$ cat src/rtl/interrupt_ack_control.sv
// rtl/interrupt_ack_control.sv - interrupt resolution, two-pulse INTA sequencing, vector and EOI generation
//
// Purpose: picks the highest-priority unmasked request that outranks the level in
// service, raises INT, walks the two-pulse INTA# handshake, loads the acknowledged
// level into the in-service stage, drives the vector byte and issues EOI pulses.
//
// Ports:
//   clock, reset                  rising-edge clock, synchronous active-high reset
//   interrupt_acknowledge_n       INTA#, synchronised, active-low
//   interrupt_request_register    pending requests, bit n = IRn
//   interrupt_mask                1 = level masked
//   highest_level_in_service      one-hot level currently in service, 0 = none
//   priority_rotate               lowest-priority level
//   vector_base                   upper five vector bits
//   auto_eoi                      issue EOI automatically at end of second INTA
//   eoi_command/_specific/_level  EOI command strobe and its operands
//   interrupt_to_cpu              INT pin
//   latch_in_service              one-cycle load strobe for the in-service stage
//   interrupt                     one-hot acknowledged level, held
//   clear_interrupt_request       one-cycle one-hot IRR clear
//   end_of_interrupt              one-cycle one-hot ISR clear
//   vector_out, vector_out_enable vector byte and its bus enable

module interrupt_ack_control #(
  parameter logic [2:0] SPURIOUS_LEVEL = 3'd7
) (
  input  logic       clock,
  input  logic       reset,
  input  logic       interrupt_acknowledge_n,
  input  logic [7:0] interrupt_request_register,
  input  logic [7:0] interrupt_mask,
  input  logic [7:0] highest_level_in_service,
  input  logic [2:0] priority_rotate,
  input  logic [4:0] vector_base,
  input  logic       auto_eoi,
  input  logic       eoi_command,
  input  logic       eoi_specific,
  input  logic [2:0] eoi_level,
  output logic       interrupt_to_cpu,
  output logic       latch_in_service,
  output logic [7:0] interrupt,
  output logic [7:0] clear_interrupt_request,
  output logic [7:0] end_of_interrupt,
  output logic [7:0] vector_out,
  output logic       vector_out_enable
);

  typedef enum logic [1:0] {IDLE, ACK1, WAIT2, ACK2} state_t;

  state_t     state;
  logic       inta_q;
  logic       inta_fall;
  logic       inta_rise;
  logic [2:0] level;
  logic       ack_valid;

  logic [7:0] candidates;
  logic       win_found;
  logic [2:0] win_level;
  logic [2:0] win_rank;
  logic       isr_found;
  logic [2:0] isr_rank;
  logic       win_valid;
  logic [2:0] scan_level;
  logic [7:0] cmd_eoi;

  function automatic logic [7:0] one_hot(input logic [2:0] l);
    return 8'(1) << l;
  endfunction

  assign inta_fall = inta_q & ~interrupt_acknowledge_n;
  assign inta_rise = ~inta_q & interrupt_acknowledge_n;

  // Scan from rank 0 upward; the level holding rank r is rotate + 1 + r (mod 8).
  always_comb begin
    candidates = interrupt_request_register & ~interrupt_mask;
    win_found  = 1'b0;
    win_level  = 3'd0;
    win_rank   = 3'd7;
    isr_found  = 1'b0;
    isr_rank   = 3'd7;
    scan_level = 3'd0;
    for (int r = 0; r < 8; r++) begin
      scan_level = 3'(r) + priority_rotate + 3'd1;
      if (!win_found && candidates[scan_level]) begin
        win_found = 1'b1;
        win_level = scan_level;
        win_rank  = 3'(r);
      end
      if (!isr_found && highest_level_in_service[scan_level]) begin
        isr_found = 1'b1;
        isr_rank  = 3'(r);
      end
    end
    win_valid = win_found && (!isr_found || (win_rank < isr_rank));
  end

  always_comb begin
    cmd_eoi = 8'd0;
    if (eoi_command)
      cmd_eoi = eoi_specific ? one_hot(eoi_level) : highest_level_in_service;
  end

  always_ff @(posedge clock) begin
    // The edge detector keeps tracking the pin through reset so a level held
    // low during reset is not mistaken for a fresh falling edge afterwards.
    inta_q <= interrupt_acknowledge_n;
    if (reset) begin
      state                   <= IDLE;
      level                   <= 3'd0;
      ack_valid               <= 1'b0;
      interrupt_to_cpu        <= 1'b0;
      latch_in_service        <= 1'b0;
      interrupt               <= 8'd0;
      clear_interrupt_request <= 8'd0;
      end_of_interrupt        <= 8'd0;
      vector_out              <= 8'd0;
      vector_out_enable       <= 1'b0;
    end else begin
      latch_in_service        <= 1'b0;
      clear_interrupt_request <= 8'd0;
      end_of_interrupt        <= cmd_eoi;
      case (state)
        IDLE: begin
          if (inta_fall) begin
            state            <= ACK1;
            interrupt_to_cpu <= 1'b0;
            if (win_valid) begin
              level                   <= win_level;
              ack_valid               <= 1'b1;
              latch_in_service        <= 1'b1;
              clear_interrupt_request <= one_hot(win_level);
              interrupt               <= one_hot(win_level);
            end else begin
              // Request vanished before the first INTA: report the spurious level.
              level     <= SPURIOUS_LEVEL;
              ack_valid <= 1'b0;
            end
          end else begin
            interrupt_to_cpu <= win_valid;
          end
        end
        ACK1: begin
          if (inta_rise) state <= WAIT2;
        end
        WAIT2: begin
          if (inta_fall) begin
            state             <= ACK2;
            vector_out        <= {vector_base, level};
            vector_out_enable <= 1'b1;
          end
        end
        ACK2: begin
          if (inta_rise) begin
            state             <= IDLE;
            vector_out_enable <= 1'b0;
            if (auto_eoi && ack_valid)
              end_of_interrupt <= cmd_eoi | one_hot(level);
          end
        end
        default: state <= IDLE;
      endcase
    end
  end

endmodule

$ cat config.mk
export PLATFORM = ihp-sg13g2
export DESIGN_NAME = interrupt_ack_control
export DESIGN_NICKNAME = d
export VERILOG_FILES = /design/src/rtl/interrupt_ack_control.sv
export SDC_FILE = /design/constraint.sdc
export NUM_CORES = 1
export LEC_CHECK = 0
export ABC_AREA = 1
export BUFFER_PORTS_ARGS = -buffer_cell sg13g2_buf_4
export CORE_ASPECT_RATIO = 0.9
export CORE_MARGIN = 20
export CORE_UTILIZATION = 45
export DETAILED_ROUTE_END_ITERATION = 10
export PLACE_DENSITY = 0.69
export SYNTH_ARGS = -nofsm -noshare
export SYNTH_HDL_FRONTEND = slang
export SYNTH_SLANG_ARGS = --single-unit
$ cat constraint.sdc
create_clock -name clock -period 2 [get_ports clock]
set_input_delay 0.2 -clock clock [delete_from_list [all_inputs] [get_ports clock]]
set_output_delay 0.2 -clock clock [all_outputs]
set_load 0.02 [all_outputs]
==> impl_metrics.toml, run 1 <==
[global_route]
grt_pass1_vias = 3258
grt_pass1_wl_um = 19450
grt_max_degree = 9
grt_util_all_layers = 0.07587
overflow = 0
antenna_found_initial = 0

[clocking]
cts_inserted_buffers = 9
htree_levels = 3
clockBufferDepth = 2
tritoncts = "built"
hold_buffers = 0
cts_root_buffer = "buf_4"
cts_sinks = 42
clk_latency_ps = 220
path_clk_slew_ps = 40

[flow_run]
drv_cap = 0

[logic_synthesis]
synth_cells = 434
postSynthAreaPerCell_um2 = 12.22
yosysUniqueCellTypes = 29
synth.area.mux_share = 0.003420
yosys.area_share.simple = 0.3741
synth_area_um2 = 5305
synthXorXnorAreaFrac = 0.01094
synth_comb_area_leader = "simple AND/OR/NAND/NOR gates"
synth_compound_area_frac = 0.1341
ys_warn_count = 1
synth_seq_area_share = 0.3878
synth.ff_latch_count = 42

[floorplan]
fp.dieArea_um2 = 22090
nWellTaps = 0
ios = 76
core_um2 = 11230
std_cell_rows = 26
die_w_um = 154.5
die_y_um = 143.0
start_util = 0.4725

[placement]
post-place-cells = 609
dp_hpwl_um = 10070
io_buffers = 75
place_congestion = 0.5100

[sta]
drv_fanout = 0
setup_viol = 0
max_freq_mhz = 526.4
period_needed_ps = 1900
slew-limit-headroom = 0.8842
fin_crit_sh = 0.9499
maxSlewViolCount = 0
tightest_slew_ps = 290.4
fin_skew_ps = 2.151
hold_ws_ps = 73.32
hold_violations = 0

[routing]
firstDrtPassIters = 4
routed_via_density = 5.207
drtIter0Drc = 152
metal2_length_um = 6906
ant_nets = 0
totalWireLength_um = 12070
wl_metal4_um = 294
drc = 0
vias = 3301
wl_per_cell_um = 19.04
metal3_wirelength_um = 4844

[power]
pwr-share-clk = 0.178
seq_power_share = 0.576
internal_power_mw = 1.555
p_per_area_nw_per_um2 = 270.3
switchingPower_uw = 475.8
swShare = 0.2343
combPwrFrac = 0.246
power_leakage_nw = 270.4
ir_drop_uv = 4512

[layout]
mostFrequentLayoutCells = "buf_4, nand2_1, buf_1"
syn_to_final_growth_pct = 41.59
layout-drive-gt1-share = 0.2019
antenna-diode-count = 0
layout_commonest_cell = "buf_4"
fin_nets = 671
layoutNonFillerInstCount = 634

[setup_path]
worstPathMaxFanout = 6
cp.required_ps = 2100
cp.arrival_ps = 2000
end_kind = "register"
path_class = "in -> reg"
start_kind = "primary input"

[worst_hold_path]
min_path_type = "in -> reg"

[status]
status = "completed"
[layout make-up]
class / count / area, um2
sequential: 42 / 2058
multi-input combinational: 319 / 2834
timing repair buffer: 160 / 1840
clock buffer: 9 / 130.6
tie: 42 / 304.8
inverter: 56 / 312.1
fill: 624 / 3716
clock inverter: 6 / 32.66
[state kept, by name (all words and copies together), names as in the netlist]
signal	flops
state	2
inta_q	1
interrupt_to_cpu	1
latch_in_service	1
clear_interrupt_request	8
vector_out_enable	1
level	3
interrupt	8
vector_out	8
ack_valid	1
end_of_interrupt	8
[metrics by stage]
stage | instance area [um2] | utilization | TNS, ps | setup WS, ps | power [mW]
floorplan | 5603 | - | 0 | 99.80 | 1.452
global placement | 7163 | 0.6380 | -319.3 | -56.58 | 1.634
detailed placement | 7163 | 0.6380 | -3155 | -208.9 | 1.647
CTS | 7327 | 0.6526 | 0 | 30.31 | 2.010
global route | 7512 | 0.6690 | -72.66 | -31.35 | 2.130
finish | 7512 | 0.6690 | 0 | 100.1 | 2.031
[what timing repair did]
| item | in CTS | in global routing |
|---|---|---|
| setup buffers | 0 | 10 |
| gates resized for setup | 0 | 24 |
| endpoints found under the setup margin | 0 | 22 |
[routing by layer]
| metal | GRT usage | part of all wire | vias to the layer above |
|---|---|---|---|
| Metal5 | 0 | 0.0021 | - |
| Metal4 | 0 | 0.024 | 3 |
| Metal3 | 0.1091 | 0.40 | 61 |
| Metal2 | 0.2082 | 0.57 | 1428 |
| Metal1 | - | - | 1809 |
[Yosys cell counts (all sizes together)]
library cell / n / area share
inv: 56 / 0.058
nor2: 44 / 0.062
a22oi: 1 / 0.0020
nand4: 14 / 0.029
tiehi: 1 / 0.0014
a221oi: 1 / 0.0027
nand3b: 1 / 0.0024
nand2: 89 / 0.12
a21oi: 33 / 0.057
o21ai: 42 / 0.072
mux2: 1 / 0.0034
dfrbpq: 42 / 0.39
nor2b: 14 / 0.025
and3: 5 / 0.012
nand3: 49 / 0.084
nand2b: 8 / 0.016
nor3: 12 / 0.021
buf: 16 / 0.030
and2: 1 / 0.0017
xnor2: 4 / 0.011
[power groups by stage]
| stage | clock (mW) | combinational, mW | sequential, mW |
|---|---|---|---|
| final | 0.361 | 0.500 | 1.17 |
| after global routing | 0.409 | 0.551 | 1.17 |
| after CTS | 0.375 | 0.466 | 1.17 |
| after detailed placement | 0 | 0.463 | 1.18 |
| after global placement | 0 | 0.450 | 1.18 |
| after floorplan | 0 | 0.264 | 1.19 |
[final timing paths]
check / to / slack [ps] / from / depth (start not counted)
setup / recovery: interrupt[1] / 100 / priority_rotate[1] / 18
hold / removal: inta_q / 70 / interrupt_acknowledge_n / 1
setup reg to reg: vector_out[3] / 750 / inta_q / 7
hold reg to reg: vector_out[4] / 290 / vector_out[4] / 2
[kinds of logic (layout without fill, tap and decap cells)]
group,count (synthesis),count (layout)
compound gates,77,77
xor+xnor,4,4
buf+inv,72,231
flops,42,42
mux,1,1
other cells,1,42
simple gates,237,237
[worst max-delay path: stages]
cell and delay (ps):
buf_8 60, xnor2_1 170, inv_2 90, nand3_1 120, nand3_1 80, nand2_2 60
nor2_2 70, nand3_1 220, nor2b_2 110, nand3_1 100, nand3_1 70, nand2_1 60
nand2_1 50, nand2_2 50, buf_2 80, a21oi_2 140, nand4_1 190, nand2_1 70
Power figures use the tool's default switching activity.
==> inputs of run 2 (changes only) <==
ABC_AREA = not set   (was 1)
PLACE_DENSITY = 0.67   (was 0.69)
==> run 2 against run 1 <==
Via count increased by 5.5%. Global-route usage hardly changed. Synthesized cell count is 4.6% lower. Sequential power is essentially flat. Register-to-register slack improved by 70 ps. Clock skew is essentially flat. Fmax rose by 4.0%. Cell count is 4.7% lower.
==> impl_metrics.toml, run 2 <==
[status]
status = "completed"

[floorplan]
std_cell_rows = 29
fp.dieArea_um2 = 25100
core_um2 = 13630
start_util = 0.4629
die_w_um = 164.8
ios = 76
die_y_um = 152.3
nWellTaps = 0

[flow_run]
drv_cap = 0

[logic_synthesis]
synth-main-ff-cell = "dfrbpq_1"
synth.ff_latch_count = 42
synth_compound_area_frac = 0.1483
synthXorXnorAreaFrac = 0.006903
synthMostInstantiatedCell = "nor2_1"
synth_comb_area_leader = "simple AND/OR/NAND/NOR gates"
postSynthAreaPerCell_um2 = 15.24
yosys.area_share.simple = 0.2755
synth_seq_area_share = 0.3262
ys_top_cells_by_count = "nor2_1, dfrbpq_1, mux2_1, nand2_1, a21oi_1"
synth_top_cell_area_share = 0.3262
synth_area_um2 = 6309
yosys.area.top_type = "dfrbpq_1"
synth_area_leaders = "dfrbpq_1, mux2_1, mux4_1"
ys_warn_count = 1
synth.area.mux_share = 0.1824
yosysUniqueCellTypes = 37
synth_cells = 414

[sta]
maxSlewViolCount = 0
fin_crit_sh = 0.9135
fin_skew_ps = 2.405
setup_viol = 0
tightest_slew_ps = 338.6
post-route-worst-setup-slack_ps = 172.9
slew-limit-headroom = 0.8650
hold_violations = 0
drv_fanout = 0
max_freq_mhz = 547.3
hold_ws_ps = 66.36
rsz0062_at_grt = "false"
period_needed_ps = 1827

[setup_path]
path_class = "in -> reg"
cp.arrival_ps = 1940
worstPathMaxFanout = 8
end_kind = "register"
start_kind = "primary input"
cp.required_ps = 2110

[clocking]
cts_root_buffer = "buf_4"
cts_sinks = 42
clockBufferDepth = 2
path_clk_slew_ps = 40
hold_buffers = 0
htree_levels = 3
clk_latency_ps = 220
cts_inserted_buffers = 9
tritoncts = "built"

[global_route]
overflow = 0
use_metal4 = 0
grt_pass1_wl_um = 22510
gr-max-usage-layer = "Metal2"
grt_util_all_layers = 0.07637
grt_use_metal2 = 0.1960
grt_pass1_vias = 3632
grt_max_degree = 9
metal3_usage = 0.1171
antenna_found_initial = 0

[power]
power_leakage_nw = 376.6
ir_drop_uv = 4971
p_per_area_nw_per_um2 = 252.1

[layout]
utilization = 0.6076
fin_nets = 641
stdcell_area_um2 = 8281
layoutNonFillerInstCount = 604
syn_to_final_growth_pct = 31.26
layout_commonest_cell = "buf_4"
antenna-diode-count = 0
layout-drive-gt1-share = 0.1954
mostFrequentLayoutCells = "buf_4, buf_1, nor2_1"

[routing]
drc = 0
drtIter0Drc = 178
totalWireLength_um = 14040
vias = 3483
wl_per_cell_um = 23.25
ant_nets = 0
routed_via_density = 5.767
firstDrtPassIters = 4

[worst_hold_path]
min_path_type = "in -> reg"

[placement]
io_buffers = 75
post-place-cells = 588
place_congestion = 0.5137
placed_area_um2 = 8089
dp_hpwl_um = 11860
place_ws_ps = -95.07
-- run 2: cell count changes after synthesis, sizes merged, moves of 13 or more --
cell | before | now
o21ai | 42 | 23
nand2b | 8 | 25
mux2 | 1 | 34
inv | 56 | 6
a22oi | 1 | 15
nand2 | 89 | 35
nand3 | 49 | 8
and2 | 1 | 15
nor3 | 12 | 28
buf | 16 | 30
a21o | 0 | 15
mux4 | 0 | 14
nand4 | 14 | 1
-- run 2: worst paths after layout --
path / depth (start not counted) / to / from / slack [ps]
setup / recovery: 13 / interrupt[1] / priority_rotate[0] / 170
hold / removal: 1 / inta_q / interrupt_acknowledge_n / 70
hold reg to reg: 2 / ack_valid / ack_valid / 300
setup reg to reg: 7 / interrupt[1] / state[0] / 820
-- run 2: worst max-delay path: stages --
cell and delay, ps:
buf_4 90, buf_4 130, mux2_1 180, mux2_1 160, nor4_1 170, o21ai_1 170
nor3_1 130, a221oi_1 100, nand2b_2 150, a21oi_2 130, buf_4 160, nor3_2 50
a21o_1 110
-- run 2: kinds of logic after synthesis --
family / count (synthesis)
flops: 42
simple gates: 194
buf+inv: 36
compound gates: 90
mux: 48
xor+xnor: 3
other cells: 1
-- run 2: cell type report --
class	count	area, um2
Sequential cell	42	2058
Multi-Input combinational cell	335	3874
Clock inverter	6	32.66
Timing Repair Buffer	164	1845
Fill cell	787	5347
Clock buffer	9	130.6
Inverter	6	36.29
Tie cell	42	304.8
-- run 2: report_power, final --
group          total [mW]  internal [mW]  switching (mW)
clock network       0.365          0.174           0.191
registers            1.17           1.16         0.00912
logic               0.552          0.274           0.278
-- run 2: repair_timing --
| action | CTS | global route |
|---|---|---|
| setup buffers | 0 | 1 |
| endpoints found under the hold margin | 0 | 0 |
| gates resized for setup | 0 | 1 |
| endpoints found under the setup margin | 0 | 9 |
-- run 2: per-layer routing --
layer   share of wire  routed length [um]
Metal2           0.55                7688
Metal5              0                   0
Metal4          0.026                 370
Metal3           0.43                5983
-- run 2: stage by stage --
step           TNS, ps  total power [mW]
2_1_floorplan        0             1.555
3_3_place_gp    -507.2             1.719
3_5_place_dp    -858.2             1.728
4_1_cts              0             2.092
5_1_grt              0             2.190
6_report             0             2.087
==> inputs of run 3 (changes only) <==
==> constraint.sdc (replaced) <==
create_clock -name clock -period 1.7 [get_ports clock]
set_input_delay 0 -clock clock [delete_from_list [all_inputs] [get_ports clock]]
set_output_delay 0 -clock clock [all_outputs]
set_load 0.02 [all_outputs]
==> run 3 against run 2 <==
Register-to-register slack got worse by 570 ps. Utilization increased by 2.9 points. Sequential share of layout area decreased by 1.1 points. Global-route usage increased by 0.091 points. Critical endpoint is now interrupt[2].
==> impl_metrics.toml, run 3 (synthesis gave the netlist of run 2 again) <==
[status]
status = "completed"

[sta]
fin_crit_sh = 0.9179
hold_ws_ps = 78.97
rsz0062_at_grt = "false"
slew-limit-headroom = 0.8694
maxSlewViolCount = 0
tightest_slew_ps = 327.6
post-route-worst-setup-slack_ps = 139.5
max_freq_mhz = 640.8
setup_viol = 0
period_needed_ps = 1560
drv_fanout = 0
hold_violations = 0
fin_skew_ps = 4.568

[routing]
ant_nets = 0
firstDrtPassIters = 4
wl_metal4_um = 449
drc = 0
metal3_wirelength_um = 6000
wl_per_cell_um = 22.16
dr.max_layer_used = "Metal4"
vias = 3655
totalWireLength_um = 14290
drtIter0Drc = 198
metal2_length_um = 7842
routed_via_density = 5.667

[clocking]
clockBufferDepth = 2
cts_root_buffer = "buf_4"
tritoncts = "built"
htree_levels = 3
clk_latency_ps = 220
path_clk_slew_ps = 50
cts_inserted_buffers = 9
cts_sinks = 42

[setup_path]
r2r_cells = 6
cp.arrival_ps = 1670
critPathSlowestCell = "mux4_1"
start_kind = "primary input"
end_kind = "register"
path_cells = "buf_4, nor2b_1, buf_1, mux2_1, mux4_1, nor2_1, a221oi_1, buf_1, and3_1, a21oi_1, nand2b_1, buf_4, nor4_2, a21o_1"
path_class = "in -> reg"
cp.required_ps = 1810
worstPathMaxFanout = 4
cp_slowest_stage_delay_ps = 220

[global_route]
grt_pass1_wl_um = 22940
grt_util_all_layers = 0.07727
grt_max_degree = 9
overflow = 0
grt_pass1_vias = 3696
antenna_found_initial = 0

[worst_hold_path]
min_path_type = "in -> reg"
whs_path_depth = 4

[layout]
layout_commonest_cell = "buf_1"
layout-drive-gt1-share = 0.2000
mostFrequentLayoutCells = "buf_1, buf_4, nor2_1"
antenna-diode-count = 0
syn_to_final_growth_pct = 37.47
fin_nets = 682

[floorplan]
core_um2 = 13630
start_util = 0.4629
die_w_um = 164.8
fp.dieArea_um2 = 25100
nWellTaps = 0
ios = 76
die_y_um = 152.3
std_cell_rows = 29

[power]
power_leakage_nw = 362.5
p_per_area_nw_per_um2 = 287.7
ir_drop_uv = 7806

[flow_run]
drv_cap = 0

[placement]
io_buffers = 75
dp_hpwl_um = 11960
place_congestion = 0.5155
place_ws_ps = -146.6
-- run 3: area by class of cell --
class,count,area [um2]
clock buffers,9,130.6
clock inverters,6,32.66
fillers,728,4955
inverters,6,36.29
multi-input cells,335,3892
flip-flops and latches,42,2058
tie cells,42,304.8
repair buffers,205,2219
-- run 3: final timing paths --
kind / startpoint / to / slack [ps]
setup / recovery: interrupt_request_register[3] / interrupt[2] / 140
hold reg to reg: vector_out[4] / vector_out[4] / 310
setup reg to reg: inta_q / vector_out[7] / 250
hold / removal: eoi_level[1] / end_of_interrupt[4] / 80
-- run 3: through the flow --
stage / setup TNS, ps / area [um2] / total power, mW / std cells / utilization
2_1_floorplan: 0 / 6606 / 1.830 / 455 / -
3_3_place_gp: -914.8 / 8344 / 2.049 / 621 / 0.6123
3_5_place_dp: -2080 / 8344 / 2.057 / 621 / 0.6123
4_1_cts: 0 / 8638 / 2.501 / 644 / 0.6339
5_1_grt: 0 / 8673 / 2.610 / 645 / 0.6364
6_report: 0 / 8673 / 2.495 / 645 / 0.6364
-- run 3: metal layers --
metal	global-route usage	vias up
Metal1	-	1933
Metal5	0	-
Metal2	0.1999	1647
Metal4	0	0
Metal3	0.1172	75
-- run 3: power breakdown --
| part | total (mW) | switching, mW | internal [mW] |
|---|---|---|---|
| clock | 0.435 | 0.229 | 0.205 |
| sequential | 1.38 | 0.0115 | 1.37 |
| combinational | 0.684 | 0.335 | 0.348 |
| total | 2.50 | 0.576 | 1.92 |
-- run 3: critical path, delay by kind of cell --
kind	cells	cell delay, ps
AOI/OAI and AO/OA	3	330
buffers and inverters	4	390
muxes	2	340
and+or+nand+nor	5	590
-- run 3: what timing repair did --
action / in CTS / in global routing
hold endpoints to repair: 14 / 0
gates resized for setup: 0 / 5
hold buffers: 8 / 0
endpoints found under the setup margin: 0 / 20
setup buffers: 0 / 1
